==> src/rtl/uart_pkg.sv <==
// Shared UART definitions: frame geometry and receiver/transmitter FSM states.
package uart_pkg;

   localparam int unsigned DATA_BITS  = 8;
   localparam int unsigned OVERSAMPLE = 16;
   localparam int unsigned MID_TICK   = OVERSAMPLE / 2 - 1;
   localparam int unsigned LAST_TICK  = OVERSAMPLE - 1;

   typedef enum logic [1:0] {
      StIdle,
      StStart,
      StData,
      StStop
   } uart_state_e;

endpackage

==> src/rtl/uart_rx_if.sv <==
// Receive-side consumer bus: one-entry valid/ready holding register plus error pulses.
interface uart_rx_if #(
   parameter int unsigned DATA_BITS = uart_pkg::DATA_BITS
);

   logic [DATA_BITS-1:0] rx_data;
   logic                 rx_valid;
   logic                 rx_ready;
   logic                 frame_err;
   logic                 overrun;

   modport master (
      output rx_data,
      output rx_valid,
      output frame_err,
      output overrun,
      input  rx_ready
   );

   modport slave (
      input  rx_data,
      input  rx_valid,
      input  frame_err,
      input  overrun,
      output rx_ready
   );

endinterface

==> src/rtl/uart_sync.sv <==
// Two-flop synchronizer for a single asynchronous bit, synchronous reset to RESET_VAL.
module uart_sync #(
   parameter logic RESET_VAL = 1'b1
) (
   input  logic clk,
   input  logic rst_n,
   input  logic d,
   output logic q
);

   logic meta_q;
   logic sync_q;

   // rst_n is active-high here.
   always_ff @(posedge clk) begin
      if (rst_n) begin
         meta_q <= RESET_VAL;
         sync_q <= RESET_VAL;
      end else begin
         meta_q <= d;
         sync_q <= meta_q;
      end
   end

   assign q = sync_q;

endmodule

==> src/rtl/uart_rx.sv <==
// 8N1 UART receiver: 16x oversampled start/data/stop recovery into a one-entry holding register.
module uart_rx #(
   parameter int unsigned DATA_BITS  = uart_pkg::DATA_BITS,
   parameter int unsigned OVERSAMPLE = uart_pkg::OVERSAMPLE
) (
   input  logic         clk,
   input  logic         rst_n,
   input  logic         tick,
   input  logic         rx,
   output logic         busy,
   uart_rx_if.master    rx_bus
);

   import uart_pkg::*;

   localparam int unsigned TcntW = $clog2(OVERSAMPLE);
   localparam int unsigned BcntW = $clog2(DATA_BITS);
   localparam logic [TcntW-1:0] MidTick  = TcntW'(OVERSAMPLE / 2 - 1);
   localparam logic [TcntW-1:0] LastTick = TcntW'(OVERSAMPLE - 1);
   localparam logic [BcntW-1:0] LastBit  = BcntW'(DATA_BITS - 1);

   logic                 rx_s;
   logic                 rx_d;
   uart_state_e          state_q;
   logic [TcntW-1:0]     tcnt_q;
   logic [BcntW-1:0]     bcnt_q;
   logic [DATA_BITS-1:0] shreg_q;
   logic [DATA_BITS-1:0] data_q;
   logic                 valid_q;
   logic                 ferr_q;
   logic                 ovr_q;
   logic                 busy_q;

   logic stop_hit;
   logic done;
   logic accept;

   uart_sync #(
      .RESET_VAL(1'b1)
   ) u_sync (
      .clk  (clk),
      .rst_n(rst_n),
      .d    (rx),
      .q    (rx_s)
   );

   assign stop_hit = (state_q == StStop) && tick && (tcnt_q == LastTick);
   assign done     = stop_hit && rx_s;
   assign accept   = valid_q && rx_bus.rx_ready;

   always_ff @(posedge clk) begin
      if (rst_n) begin
         rx_d    <= 1'b1;
         state_q <= StIdle;
         tcnt_q  <= '0;
         bcnt_q  <= '0;
         shreg_q <= '0;
         data_q  <= '0;
         valid_q <= 1'b0;
         ferr_q  <= 1'b0;
         ovr_q   <= 1'b0;
         busy_q  <= 1'b0;
      end else begin
         rx_d   <= rx_s;
         ferr_q <= stop_hit && !rx_s;
         ovr_q  <= 1'b0;

         unique case (state_q)
            StIdle: begin
               // Edge-triggered so a held-low break cannot restart a frame.
               if (rx_d && !rx_s) begin
                  state_q <= StStart;
                  tcnt_q  <= '0;
                  busy_q  <= 1'b1;
               end
            end
            StStart: begin
               if (tick) begin
                  if (tcnt_q == MidTick) begin
                     tcnt_q <= '0;
                     if (rx_s) begin
                        state_q <= StIdle;
                        busy_q  <= 1'b0;
                     end else begin
                        state_q <= StData;
                        bcnt_q  <= '0;
                     end
                  end else begin
                     tcnt_q <= tcnt_q + 1'b1;
                  end
               end
            end
            StData: begin
               if (tick) begin
                  if (tcnt_q == LastTick) begin
                     tcnt_q  <= '0;
                     shreg_q <= {rx_s, shreg_q[DATA_BITS-1:1]};
                     if (bcnt_q == LastBit) begin
                        state_q <= StStop;
                     end else begin
                        bcnt_q <= bcnt_q + 1'b1;
                     end
                  end else begin
                     tcnt_q <= tcnt_q + 1'b1;
                  end
               end
            end
            StStop: begin
               if (tick) begin
                  if (tcnt_q == LastTick) begin
                     // Leave at mid-stop so the next start edge is not missed.
                     tcnt_q  <= '0;
                     state_q <= StIdle;
                     busy_q  <= 1'b0;
                  end else begin
                     tcnt_q <= tcnt_q + 1'b1;
                  end
               end
            end
            default: state_q <= StIdle;
         endcase

         if (done) begin
            data_q  <= shreg_q;
            valid_q <= 1'b1;
            ovr_q   <= valid_q && !rx_bus.rx_ready;
         end else if (accept) begin
            valid_q <= 1'b0;
         end
      end
   end

   assign rx_bus.rx_data   = data_q;
   assign rx_bus.rx_valid  = valid_q;
   assign rx_bus.frame_err = ferr_q;
   assign rx_bus.overrun   = ovr_q;
   assign busy             = busy_q;

endmodule
==> src/flat_wrapper.sv <==
// flat-port wrapper written by rule: the top's interface ports become plain ports
module uart_rx_flat import uart_pkg::*;
#(
   parameter int unsigned DATA_BITS  = uart_pkg::DATA_BITS,
   parameter int unsigned OVERSAMPLE = uart_pkg::OVERSAMPLE
)
  (clk, rst_n, tick, rx, busy, rx_bus_rx_data, rx_bus_rx_valid, rx_bus_frame_err, rx_bus_overrun, rx_bus_rx_ready);
  uart_rx_if #(.DATA_BITS(DATA_BITS)) rx_bus_i ();
  input  logic clk;
  input  logic rst_n;
  input  logic tick;
  input  logic rx;
  output logic busy;
  output wire logic [$bits(rx_bus_i.rx_data)-1:0] rx_bus_rx_data;
  output wire logic [$bits(rx_bus_i.rx_valid)-1:0] rx_bus_rx_valid;
  output wire logic [$bits(rx_bus_i.frame_err)-1:0] rx_bus_frame_err;
  output wire logic [$bits(rx_bus_i.overrun)-1:0] rx_bus_overrun;
  input wire logic [$bits(rx_bus_i.rx_ready)-1:0] rx_bus_rx_ready;
  assign rx_bus_rx_data = rx_bus_i.rx_data;
  assign rx_bus_rx_valid = rx_bus_i.rx_valid;
  assign rx_bus_frame_err = rx_bus_i.frame_err;
  assign rx_bus_overrun = rx_bus_i.overrun;
  assign rx_bus_i.rx_ready = rx_bus_rx_ready;
  uart_rx #(.DATA_BITS(DATA_BITS), .OVERSAMPLE(OVERSAMPLE)) u_core (.clk(clk), .rst_n(rst_n), .tick(tick), .rx(rx), .busy(busy), .rx_bus(rx_bus_i));
endmodule
==> config.mk <==
export PLATFORM = asap7
export DESIGN_NAME = uart_rx_flat
export DESIGN_NICKNAME = d
export VERILOG_FILES = /design/src/rtl/uart_pkg.sv /design/src/rtl/uart_rx_if.sv /design/src/rtl/uart_sync.sv /design/src/rtl/uart_rx.sv /design/src/flat_wrapper.sv
export SDC_FILE = /design/constraint.sdc
export NUM_CORES = 1
export LEC_CHECK = 0
export ABC_CLOCK_PERIOD_IN_PS = 310
export BUFFER_PORTS_ARGS = -buffer_cell BUFx2_ASAP7_75t_R
export CAP_MARGIN = 0
export CORE_MARGIN = 1.5
export CORE_UTILIZATION = 58
export CORNER = TC
export CTS_CLUSTER_DIAMETER = 30
export DETAILED_ROUTE_END_ITERATION = 10
export MAX_ROUTING_LAYER = M5
export PLACE_DENSITY = 0.77
export SLEW_MARGIN = 20
export SYNTH_ARGS = -nofsm -noshare
export SYNTH_HDL_FRONTEND = slang
export SYNTH_HIERARCHICAL = 1
export SYNTH_MINIMUM_KEEP_SIZE = 0
export SYNTH_SLANG_ARGS = --single-unit
==> constraint.sdc <==
# times in ps, capacitances in fF
create_clock -name clk -period 310 [get_ports clk]
set_input_delay 46.5 -clock clk [delete_from_list [all_inputs] [get_ports clk]]
set_output_delay 46.5 -clock clk [all_outputs]
set_load 3 [all_outputs]
==> flow_summary.toml, run 1 <==
[outcome]
status = "complete, no violations"

[worst_setup_path]
crit_type = "reg2reg"
cp_slowest_cell = "DFFHQNx1"
worstPathRequired_ps = 347
endpoint_kind = "flip-flop"
rr_worst_depth = 4
path_cells = "OR3x2, OR4x1, OR5x1, AOI21x1"
worstPathArrival_ps = 306
cp_max_fo = 9
cp-start-kind = "flip-flop"
crit_path_max_incr_delay_ps = 71

[floorplanning]
rows = 22
die_area_um2 = 82.6
dieHeight_um = 9.09
die_width_um = 9.09
io_pins = 17
core_um2 = 35.9
initial_core_util = 0.599

[hold_path]
hp-class = "in2reg"
holdPathStages = 3

[power_and_ir_drop]
p_leak_nw = 22.8
power_density_nw_per_um2 = 8740
irDropWorstVdd_uv = 2940

[logic_synthesis]
synth_top_area_frac = 0.434
synth_fp_nets = 170
async_flop_share = 0
syn_area_um2 = 21.5
synth_area_leaders = "DFFHQNx1, OA211x2, NAND2x1"
ys.flop_type = "DFFHQNx1"
yosys_warnings = 34
yosysTopAreaCell = "DFFHQNx1"
syn_avg_cell_area_um2 = 0.130
seq_area_frac_synth = 0.434
postSynthCellCount = 165
synth_seq_cells = 32
synth_cell_types = 33

[sta]
max_slew.worst_pin.slew_ps = 130
rsz0062_at_grt = "no"
finalHoldViolations = 0
slew_viol_final = 0
period_share = 0.868
whs_ps = 14.7
min_period_ps = 269
maxSlewHeadroom = 0.594
skew_ps = 4.49
clock.fmax_mhz = 3720
finalSetupViolations = 0
setup-tns-final_ps = 0

[routing]
drtPass1Iterations = 2
drtIter0Drc = 36
vias = 1415
drt-total-wl_um = 330
ant_nets = 0
vias_per_cell = 6.21
wl_per_cell_um = 1.45
drc = 0

[clocking]
cts-resized-gates = 0
clk_pin_slew_ps = 28
cts_setup_buffers = 0
cts.sinks = 32
ctsHoldBuffers = 0
cts_made_buffers = 5
clock_path_buffers = 2
cts_root_buf = "BUFx2"
htree_levels = 2
cts_tree = "built"
clk_latency_ps = 50

[global_route]
grt_overflow = 0
grt_max_degree = 23
grt_pass1_vias = 1339
grt_usage = 0.0709
grt_first_pass_wirelength_um = 562

[layout]
syn_to_final_growth_pct = 12.5
final_nets = 189
instances_no_fill = 228
num_antenna_cells = 0
layout_commonest_cell = "DFFHQNx1"
drive_above_1_share = 0.321
final_cell_mix = "DFFHQNx1, INVx1, BUFx2"

[placed_design]
dp_hpwl_um = 248
dp.cells = 221
io_buffers = 16
place.gp.congestion = 0.590

[run]
cap_viol_max_count = 0
path summary, 6_finish.rpt:
kind / from / endpoint / slack [ps]
worst max-delay path: u_core/tcnt_q[1]$_SDFFE_PP0P_ / u_core/bcnt_q[2]$_SDFFE_PP0P_ / 41
worst min-delay path: rx_bus_rx_ready / u_core/rx_bus.overrun$_SDFF_PP0_ / 15
worst max register to register: u_core/tcnt_q[1]$_SDFFE_PP0P_ / u_core/bcnt_q[2]$_SDFFE_PP0P_ / 41
worst min register to register: u_core/u_sync/meta_q$_SDFF_PP1_ / u_core/u_sync/q$_SDFF_PP1_ / 50
stage by stage:
step / worst slack (ps) / cell area, µm² / total power, mW / util
after floorplan: 50.9 / 21.5 / 0.142 / -
after global placement: 44.6 / 23.6 / 0.145 / 0.656
after detailed placement: 38.7 / 23.6 / 0.145 / 0.656
after CTS: 38.6 / 24.2 / 0.213 / 0.674
after global routing: 30.6 / 24.2 / 0.217 / 0.674
final: 41.0 / 24.2 / 0.212 / 0.674
area by class of cell:
cell class	instances	area, µm²
sequential	32	9.33
multi-input combinational	95	10.1
fill	202	11.7
inverter	31	1.43
tap	44	1.28
clock buffer	7	0.642
timing repair buffer	19	1.43
cells in the mapped netlist, types with 2 or more instances:
master     n
INVx1     28
AND4x1     2
DFFHQNx1  32
OR4x1      8
OA211x2   18
OR3x1      4
AND3x1    10
INVx2      2
NAND2x1   19
AO21x1     4
AOI21x1    5
NOR2x1     4
BUFx3      2
OAI21x1    4
OA21x2     3
BUFx2      3
worst max-delay path: cells and delay by family (launching register included):
| family | cells | cell delay [ps] |
|---|---|---|
| AND/OR/NAND/NOR | 3 | 171 |
| flip-flops | 1 | 71 |
| AO/OA/AOI/OAI | 1 | 13 |
power breakdown:
part	switching [mW]	total, mW	leakage [nW]	internal (mW)
registers	0.00102	0.124	7.01	0.123
logic	0.00958	0.0158	15.0	0.00619
clock network	0.0385	0.0715	0.716	0.0330
cell families after synthesis:
group	Yosys count	share of synthesized area
DFF	32	0.434
buffers and inverters	38	0.0969
and+or+nand+nor	58	0.270
AOI/OAI and AO/OA	37	0.200
layer usage:
metal / vias to the layer above / wire [µm] / global-route usage
M5: 0 / 13 / 0.0214
M4: 18 / 24 / 0.0247
M3: 64 / 171 / 0.111
M7: - / 0 / -
M2: 736 / 121 / 0.108
M1: 597 / - / -
M6: 0 / 0 / -
sequential cells by signal (all words and copies together), names as in the netlist:
name	count
u_core/tcnt_q	4
u_core/bcnt_q	3
u_core/shreg_q	8
u_core/rx_bus.rx_valid	1
u_core/rx_d	1
u_core/rx_bus.rx_data	8
u_core/u_sync/q	1
u_core/state_q	2
u_core/rx_bus.frame_err	1
u_core/u_sync/meta_q	1
u_core/busy	1
u_core/rx_bus.overrun	1
Note: power is estimated with default switching activity, not from simulation.
==> inputs of run 2 (changes only) <==
--- a/config.mk
+++ b/config.mk
@@ -5,7 +5,7 @@
 export SDC_FILE = /design/constraint.sdc
 export NUM_CORES = 1
 export LEC_CHECK = 0
-export ABC_CLOCK_PERIOD_IN_PS = 310
+export ABC_CLOCK_PERIOD_IN_PS = 270
 export BUFFER_PORTS_ARGS = -buffer_cell BUFx2_ASAP7_75t_R
 export CAP_MARGIN = 0
 export CORE_MARGIN = 1.5
@@ -15,6 +15,7 @@
 export DETAILED_ROUTE_END_ITERATION = 10
 export MAX_ROUTING_LAYER = M5
 export PLACE_DENSITY = 0.77
+export SETUP_SLACK_MARGIN = 10.0
 export SLEW_MARGIN = 20
 export SYNTH_ARGS = -nofsm -noshare
 export SYNTH_HDL_FRONTEND = slang
==> constraint.sdc (replaced) <==
# times in ps, capacitances in fF
create_clock -name clk -period 270 [get_ports clk]
set_input_delay 40.5 -clock clk [delete_from_list [all_inputs] [get_ports clk]]
set_output_delay 40.5 -clock clk [all_outputs]
set_load 3 [all_outputs]
==> flow_summary.toml, run 2 (same netlist as run 1, synthesis figures left out) <==
[outcome]
status = "complete, no violations"

[sta]
whs_ps = 9.40
slew_viol_final = 0
finalSetupViolations = 0
period_share = 0.940
finalHoldViolations = 0
setup-tns-final_ps = 0
skew_ps = 4.63
maxSlewHeadroom = 0.652
max_slew.worst_pin.slew_ps = 111
min_period_ps = 254
layout_setup_ws_ps = 16.2
clock.fmax_mhz = 3940
rsz0062_at_grt = "no"

[routing]
drt-total-wl_um = 343
ant_nets = 0
wl_m4_um = 23
drtIter0Drc = 53
drtPass1Iterations = 2
wl_per_cell_um = 1.47
wl_m2_um = 122
vias = 1466
vias_per_cell = 6.26
wl_m3_um = 184
drc = 0

[power_and_ir_drop]
power_density_nw_per_um2 = 10000
irDropWorstVdd_uv = 3630
p_leak_nw = 23.7

[worst_setup_path]
endpoint_kind = "flip-flop"
cp-start-kind = "flip-flop"
path_buf_inv = 1
path_cells = "OR3x2, OR4x1, BUFx3, NAND2x1, OA211x2"
worstPathArrival_ps = 294
worstPathRequired_ps = 310
reg2reg_slack_ps = 16
crit_type = "reg2reg"
crit_path_max_incr_delay_ps = 72
cp_slowest_cell = "DFFHQNx1"
critPathTopFamily = "simple AND/OR/NAND/NOR gates"
cp_max_fo = 6

[layout]
syn_to_final_growth_pct = 14.9
layout_commonest_cell = "DFFHQNx1"
final_cell_mix = "DFFHQNx1, INVx1, BUFx2"
final_area_um2 = 24.7
final_nets = 194
utilization = 0.688
drive_above_1_share = 0.342
num_antenna_cells = 0

[placed_design]
pre_cts_ws_ps = 14.6
io_buffers = 16
dp_hpwl_um = 265
place.gp.congestion = 0.523
place_area_um2 = 23.9

[global_route]
grt_usage = 0.0735
grt_max_degree = 18
grt_pass1_vias = 1407
grt_overflow = 0
grt_first_pass_wirelength_um = 588

[floorplanning]
dieHeight_um = 9.09
initial_core_util = 0.599
core_um2 = 35.9
die_area_um2 = 82.6
io_pins = 17
die_width_um = 9.09
rows = 22

[hold_path]
hp-class = "in2reg"

[clocking]
cts_made_buffers = 5
cts_root_buf = "BUFx2"
cts_tree = "built"
clk_pin_slew_ps = 30
htree_levels = 2
clk_latency_ps = 51
clock_path_buffers = 2
cts.sinks = 32

[run]
cap_viol_max_count = 0
==> run 2: final timing paths <==
check | start | to | cells after the start
setup / recovery | u_core/tcnt_q[0]$_SDFFE_PP0P_ | u_core/shreg_q[2]$_SDFFE_PP0P_ | 5
hold / removal | rx_bus_rx_ready | u_core/rx_bus.overrun$_SDFF_PP0_ | 3
setup reg to reg | u_core/tcnt_q[0]$_SDFFE_PP0P_ | u_core/shreg_q[2]$_SDFFE_PP0P_ | 5
hold reg to reg | u_core/u_sync/meta_q$_SDFF_PP1_ | u_core/u_sync/q$_SDFF_PP1_ | 1
==> run 2: worst register-to-register path, delay by kind of cell (launching register included) <==
family,cells,stage delay (ps)
compound gates,1,29
simple gates,3,113
buf+inv,1,29
flops,1,72
==> run 2: through the flow <==
stage          instances  total power, mW
2_1_floorplan        165            0.164
3_3_place_gp         225            0.167
3_5_place_dp         225            0.167
4_1_cts              233            0.249
5_1_grt              234            0.254
6_report             234            0.248
==> run 2: metal layers <==
layer | up-vias | global-route usage | part of all wire
M7 | - | - | 0
M6 | 0 | - | 0
M5 | 0 | 0.0294 | 0.035
M4 | 14 | 0.0195 | 0.067
M3 | 57 | 0.121 | 0.54
M2 | 787 | 0.104 | 0.36
M1 | 608 | - | -
==> run 2: power breakdown <==
| part | switching [mW] | total (mW) | internal, mW |
|---|---|---|---|
| clock network | 0.0473 | 0.0867 | 0.0394 |
| registers | 0.00208 | 0.144 | 0.141 |
| logic | 0.0102 | 0.0180 | 0.00775 |
| total | 0.0596 | 0.248 | 0.189 |
==> run 2: layout make-up <==
type	instances	area, µm²
fill	203	11.2
multi-input combinational	95	10.1
sequential	32	9.33
timing repair buffer	24	1.87
inverter	31	1.43
tap	44	1.28
clock buffer	7	0.642
clock inverter	1	0.0729
==> run 2: timing repair <==
action | 4_1_cts | 5_1_grt
gates resized for setup | 0 | 0
hold endpoints to repair | 0 | 0
hold buffers | 0 | 0
setup endpoints to repair | 0 | 5
setup buffers | 0 | 1
==> inputs of run 3 (changes only) <==
--- a/config.mk
+++ b/config.mk
@@ -5,7 +5,7 @@
 export SDC_FILE = /design/constraint.sdc
 export NUM_CORES = 1
 export LEC_CHECK = 0
-export ABC_CLOCK_PERIOD_IN_PS = 270
+export ABC_CLOCK_PERIOD_IN_PS = 280
 export BUFFER_PORTS_ARGS = -buffer_cell BUFx2_ASAP7_75t_R
 export CAP_MARGIN = 0
 export CORE_MARGIN = 1.5
==> constraint.sdc (replaced) <==
# times in ps, capacitances in fF
create_clock -name clk -period 280 [get_ports clk]
set_input_delay 42 -clock clk [delete_from_list [all_inputs] [get_ports clk]]
set_output_delay 42 -clock clk [all_outputs]
set_load 3 [all_outputs]
==> flow_summary.toml, run 3 (same netlist as run 1, synthesis figures left out) <==
[outcome]
status = "complete, no violations"

[floorplanning]
initial_core_util = 0.599
die_width_um = 9.09
die_area_um2 = 82.6
core_um2 = 35.9
io_pins = 17
rows = 22
dieHeight_um = 9.09

[global_route]
grt_pass1_vias = 1407
use_m3 = 0.123
use_m4 = 0.0206
grt_overflow = 0
grt_usage = 0.0735
busiest_layer = "M3"
grt_util_m2 = 0.102
grt_max_degree = 23
grt_first_pass_wirelength_um = 587

[sta]
finalHoldViolations = 0
whs_ps = 8.00
max_slew.worst_pin.slew_ps = 132
maxSlewHeadroom = 0.589
layout_setup_ws_ps = 17.6
skew_ps = 4.65
finalSetupViolations = 0
slew_viol_final = 0
min_period_ps = 262
rsz0062_at_grt = "no"
setup-tns-final_ps = 0
period_share = 0.937
clock.fmax_mhz = 3810

[placed_design]
io_buffers = 16
dp.cells = 223
pre_cts_ws_ps = 20.2
place.gp.congestion = 0.509
dp_hpwl_um = 254

[clocking]
cts.sinks = 32
cts_made_buffers = 5
cts_tree = "built"
clk_pin_slew_ps = 32
cts_root_buf = "BUFx2"
htree_levels = 2
cts-resized-gates = 0
clk_latency_ps = 52
ctsHoldBuffers = 0
cts_setup_buffers = 0
clock_path_buffers = 2

[routing]
wl_m2_um = 125
wl_m4_um = 20
drtPass1Iterations = 3
vias = 1447
wl_per_cell_um = 1.48
wl_m3_um = 177
vias_per_cell = 6.26
ant_nets = 0
drtIter0Drc = 61
drt-total-wl_um = 342
drc = 0

[power_and_ir_drop]
irDropWorstVdd_uv = 4920
pwr-share-clk = 0.435
power_density_nw_per_um2 = 11000
p_leak_nw = 23.9
p_seq_frac = 0.507
combPwrFrac = 0.058
p_sw_frac = 0.222
power_mw = 0.273
switchingPower_mw = 0.0606
p_int_mw = 0.213

[worst_setup_path]
worstPathArrival_ps = 301
endpoint_kind = "flip-flop"
r2r_start = "u_core/tcnt_q[0]$_SDFFE_PP0P_"
r2r_end = "u_core/shreg_q[4]$_SDFFE_PP0P_"
rr_worst_depth = 5
reg2reg_slack_ps = 18
crit_type = "reg2reg"
worstPathRequired_ps = 319
cp_max_fo = 6
cp-start-kind = "flip-flop"

[run]
cap_viol_max_count = 0

[layout]
final_cell_mix = "DFFHQNx1, INVx1, BUFx2"
num_antenna_cells = 0
layout_commonest_cell = "DFFHQNx1"
drive_above_1_share = 0.332
instances_no_fill = 231
final_nets = 191
syn_to_final_growth_pct = 15.4

[hold_path]
hp-class = "in2reg"
min-delay-start = "rx_bus_rx_ready"
min_to = "u_core/rx_bus.overrun$_SDFF_PP0_"
holdPathStages = 3
[run 3: cell types whose count changed in the layout (fill, tap and decap cells not counted), sizes merged]
cell,delta
BUF,-3
[run 3: power groups by stage]
stage / combinational, mW / clock [mW] / sequential (mW)
3_3_place_gp: 0.0156 / 0 / 0.145
2_1_floorplan: 0.0144 / 0 / 0.143
3_5_place_dp: 0.0158 / 0 / 0.145
5_1_grt: 0.0166 / 0.125 / 0.139
4_1_cts: 0.0158 / 0.120 / 0.139
6_report: 0.0158 / 0.119 / 0.139
[run 3: cell type report]
cell class	instances	area (µm²)
clock buffer	7	1.01
multi-input combinational	95	10.1
clock inverter	1	0.0729
fill	201	11.1
timing repair buffer	21	1.60
tap	44	1.28
sequential	32	9.33
inverter	31	1.43
[run 3: critical path: stages, from the launching register on]
cell and delay (ps):
DFFHQNx1 76, OR3x2 52, OR4x1 51, BUFx3 30, NAND2x1 11, OA211x2 28
[run 3: per-stage QoR]
| step | instance area (µm²) | utilization |
|---|---|---|
| floorplan | 21.5 | - |
| CTS | 24.8 | 0.691 |
| detailed placement | 23.8 | 0.661 |
| global placement | 23.8 | 0.661 |
| global route | 24.8 | 0.691 |
| finish | 24.8 | 0.691 |
[run 3: worst max-delay path by stage]
stage	end	start	slack [ps]
detailed placement	u_core/shreg_q[4]$_SDFFE_PP0P_	u_core/tcnt_q[0]$_SDFFE_PP0P_	20
global placement	u_core/shreg_q[7]$_SDFFE_PP0P_	u_core/tcnt_q[0]$_SDFFE_PP0P_	25
global route	u_core/shreg_q[4]$_SDFFE_PP0P_	u_core/tcnt_q[0]$_SDFFE_PP0P_	10
CTS	u_core/shreg_q[4]$_SDFFE_PP0P_	u_core/tcnt_q[0]$_SDFFE_PP0P_	17
floorplan	u_core/bcnt_q[2]$_SDFFE_PP0P_	u_core/tcnt_q[3]$_SDFFE_PP0P_	21
finish	u_core/shreg_q[4]$_SDFFE_PP0P_	u_core/tcnt_q[0]$_SDFFE_PP0P_	18
[run 3: per-layer routing]
| layer | share of wire | vias to the layer above |
|---|---|---|
| M2 | 0.37 | 764 |
| M6 | 0 | 0 |
| M7 | 0 | - |
| M5 | 0.053 | 0 |
| M3 | 0.52 | 64 |
| M4 | 0.058 | 17 |
| M1 | - | 602 |
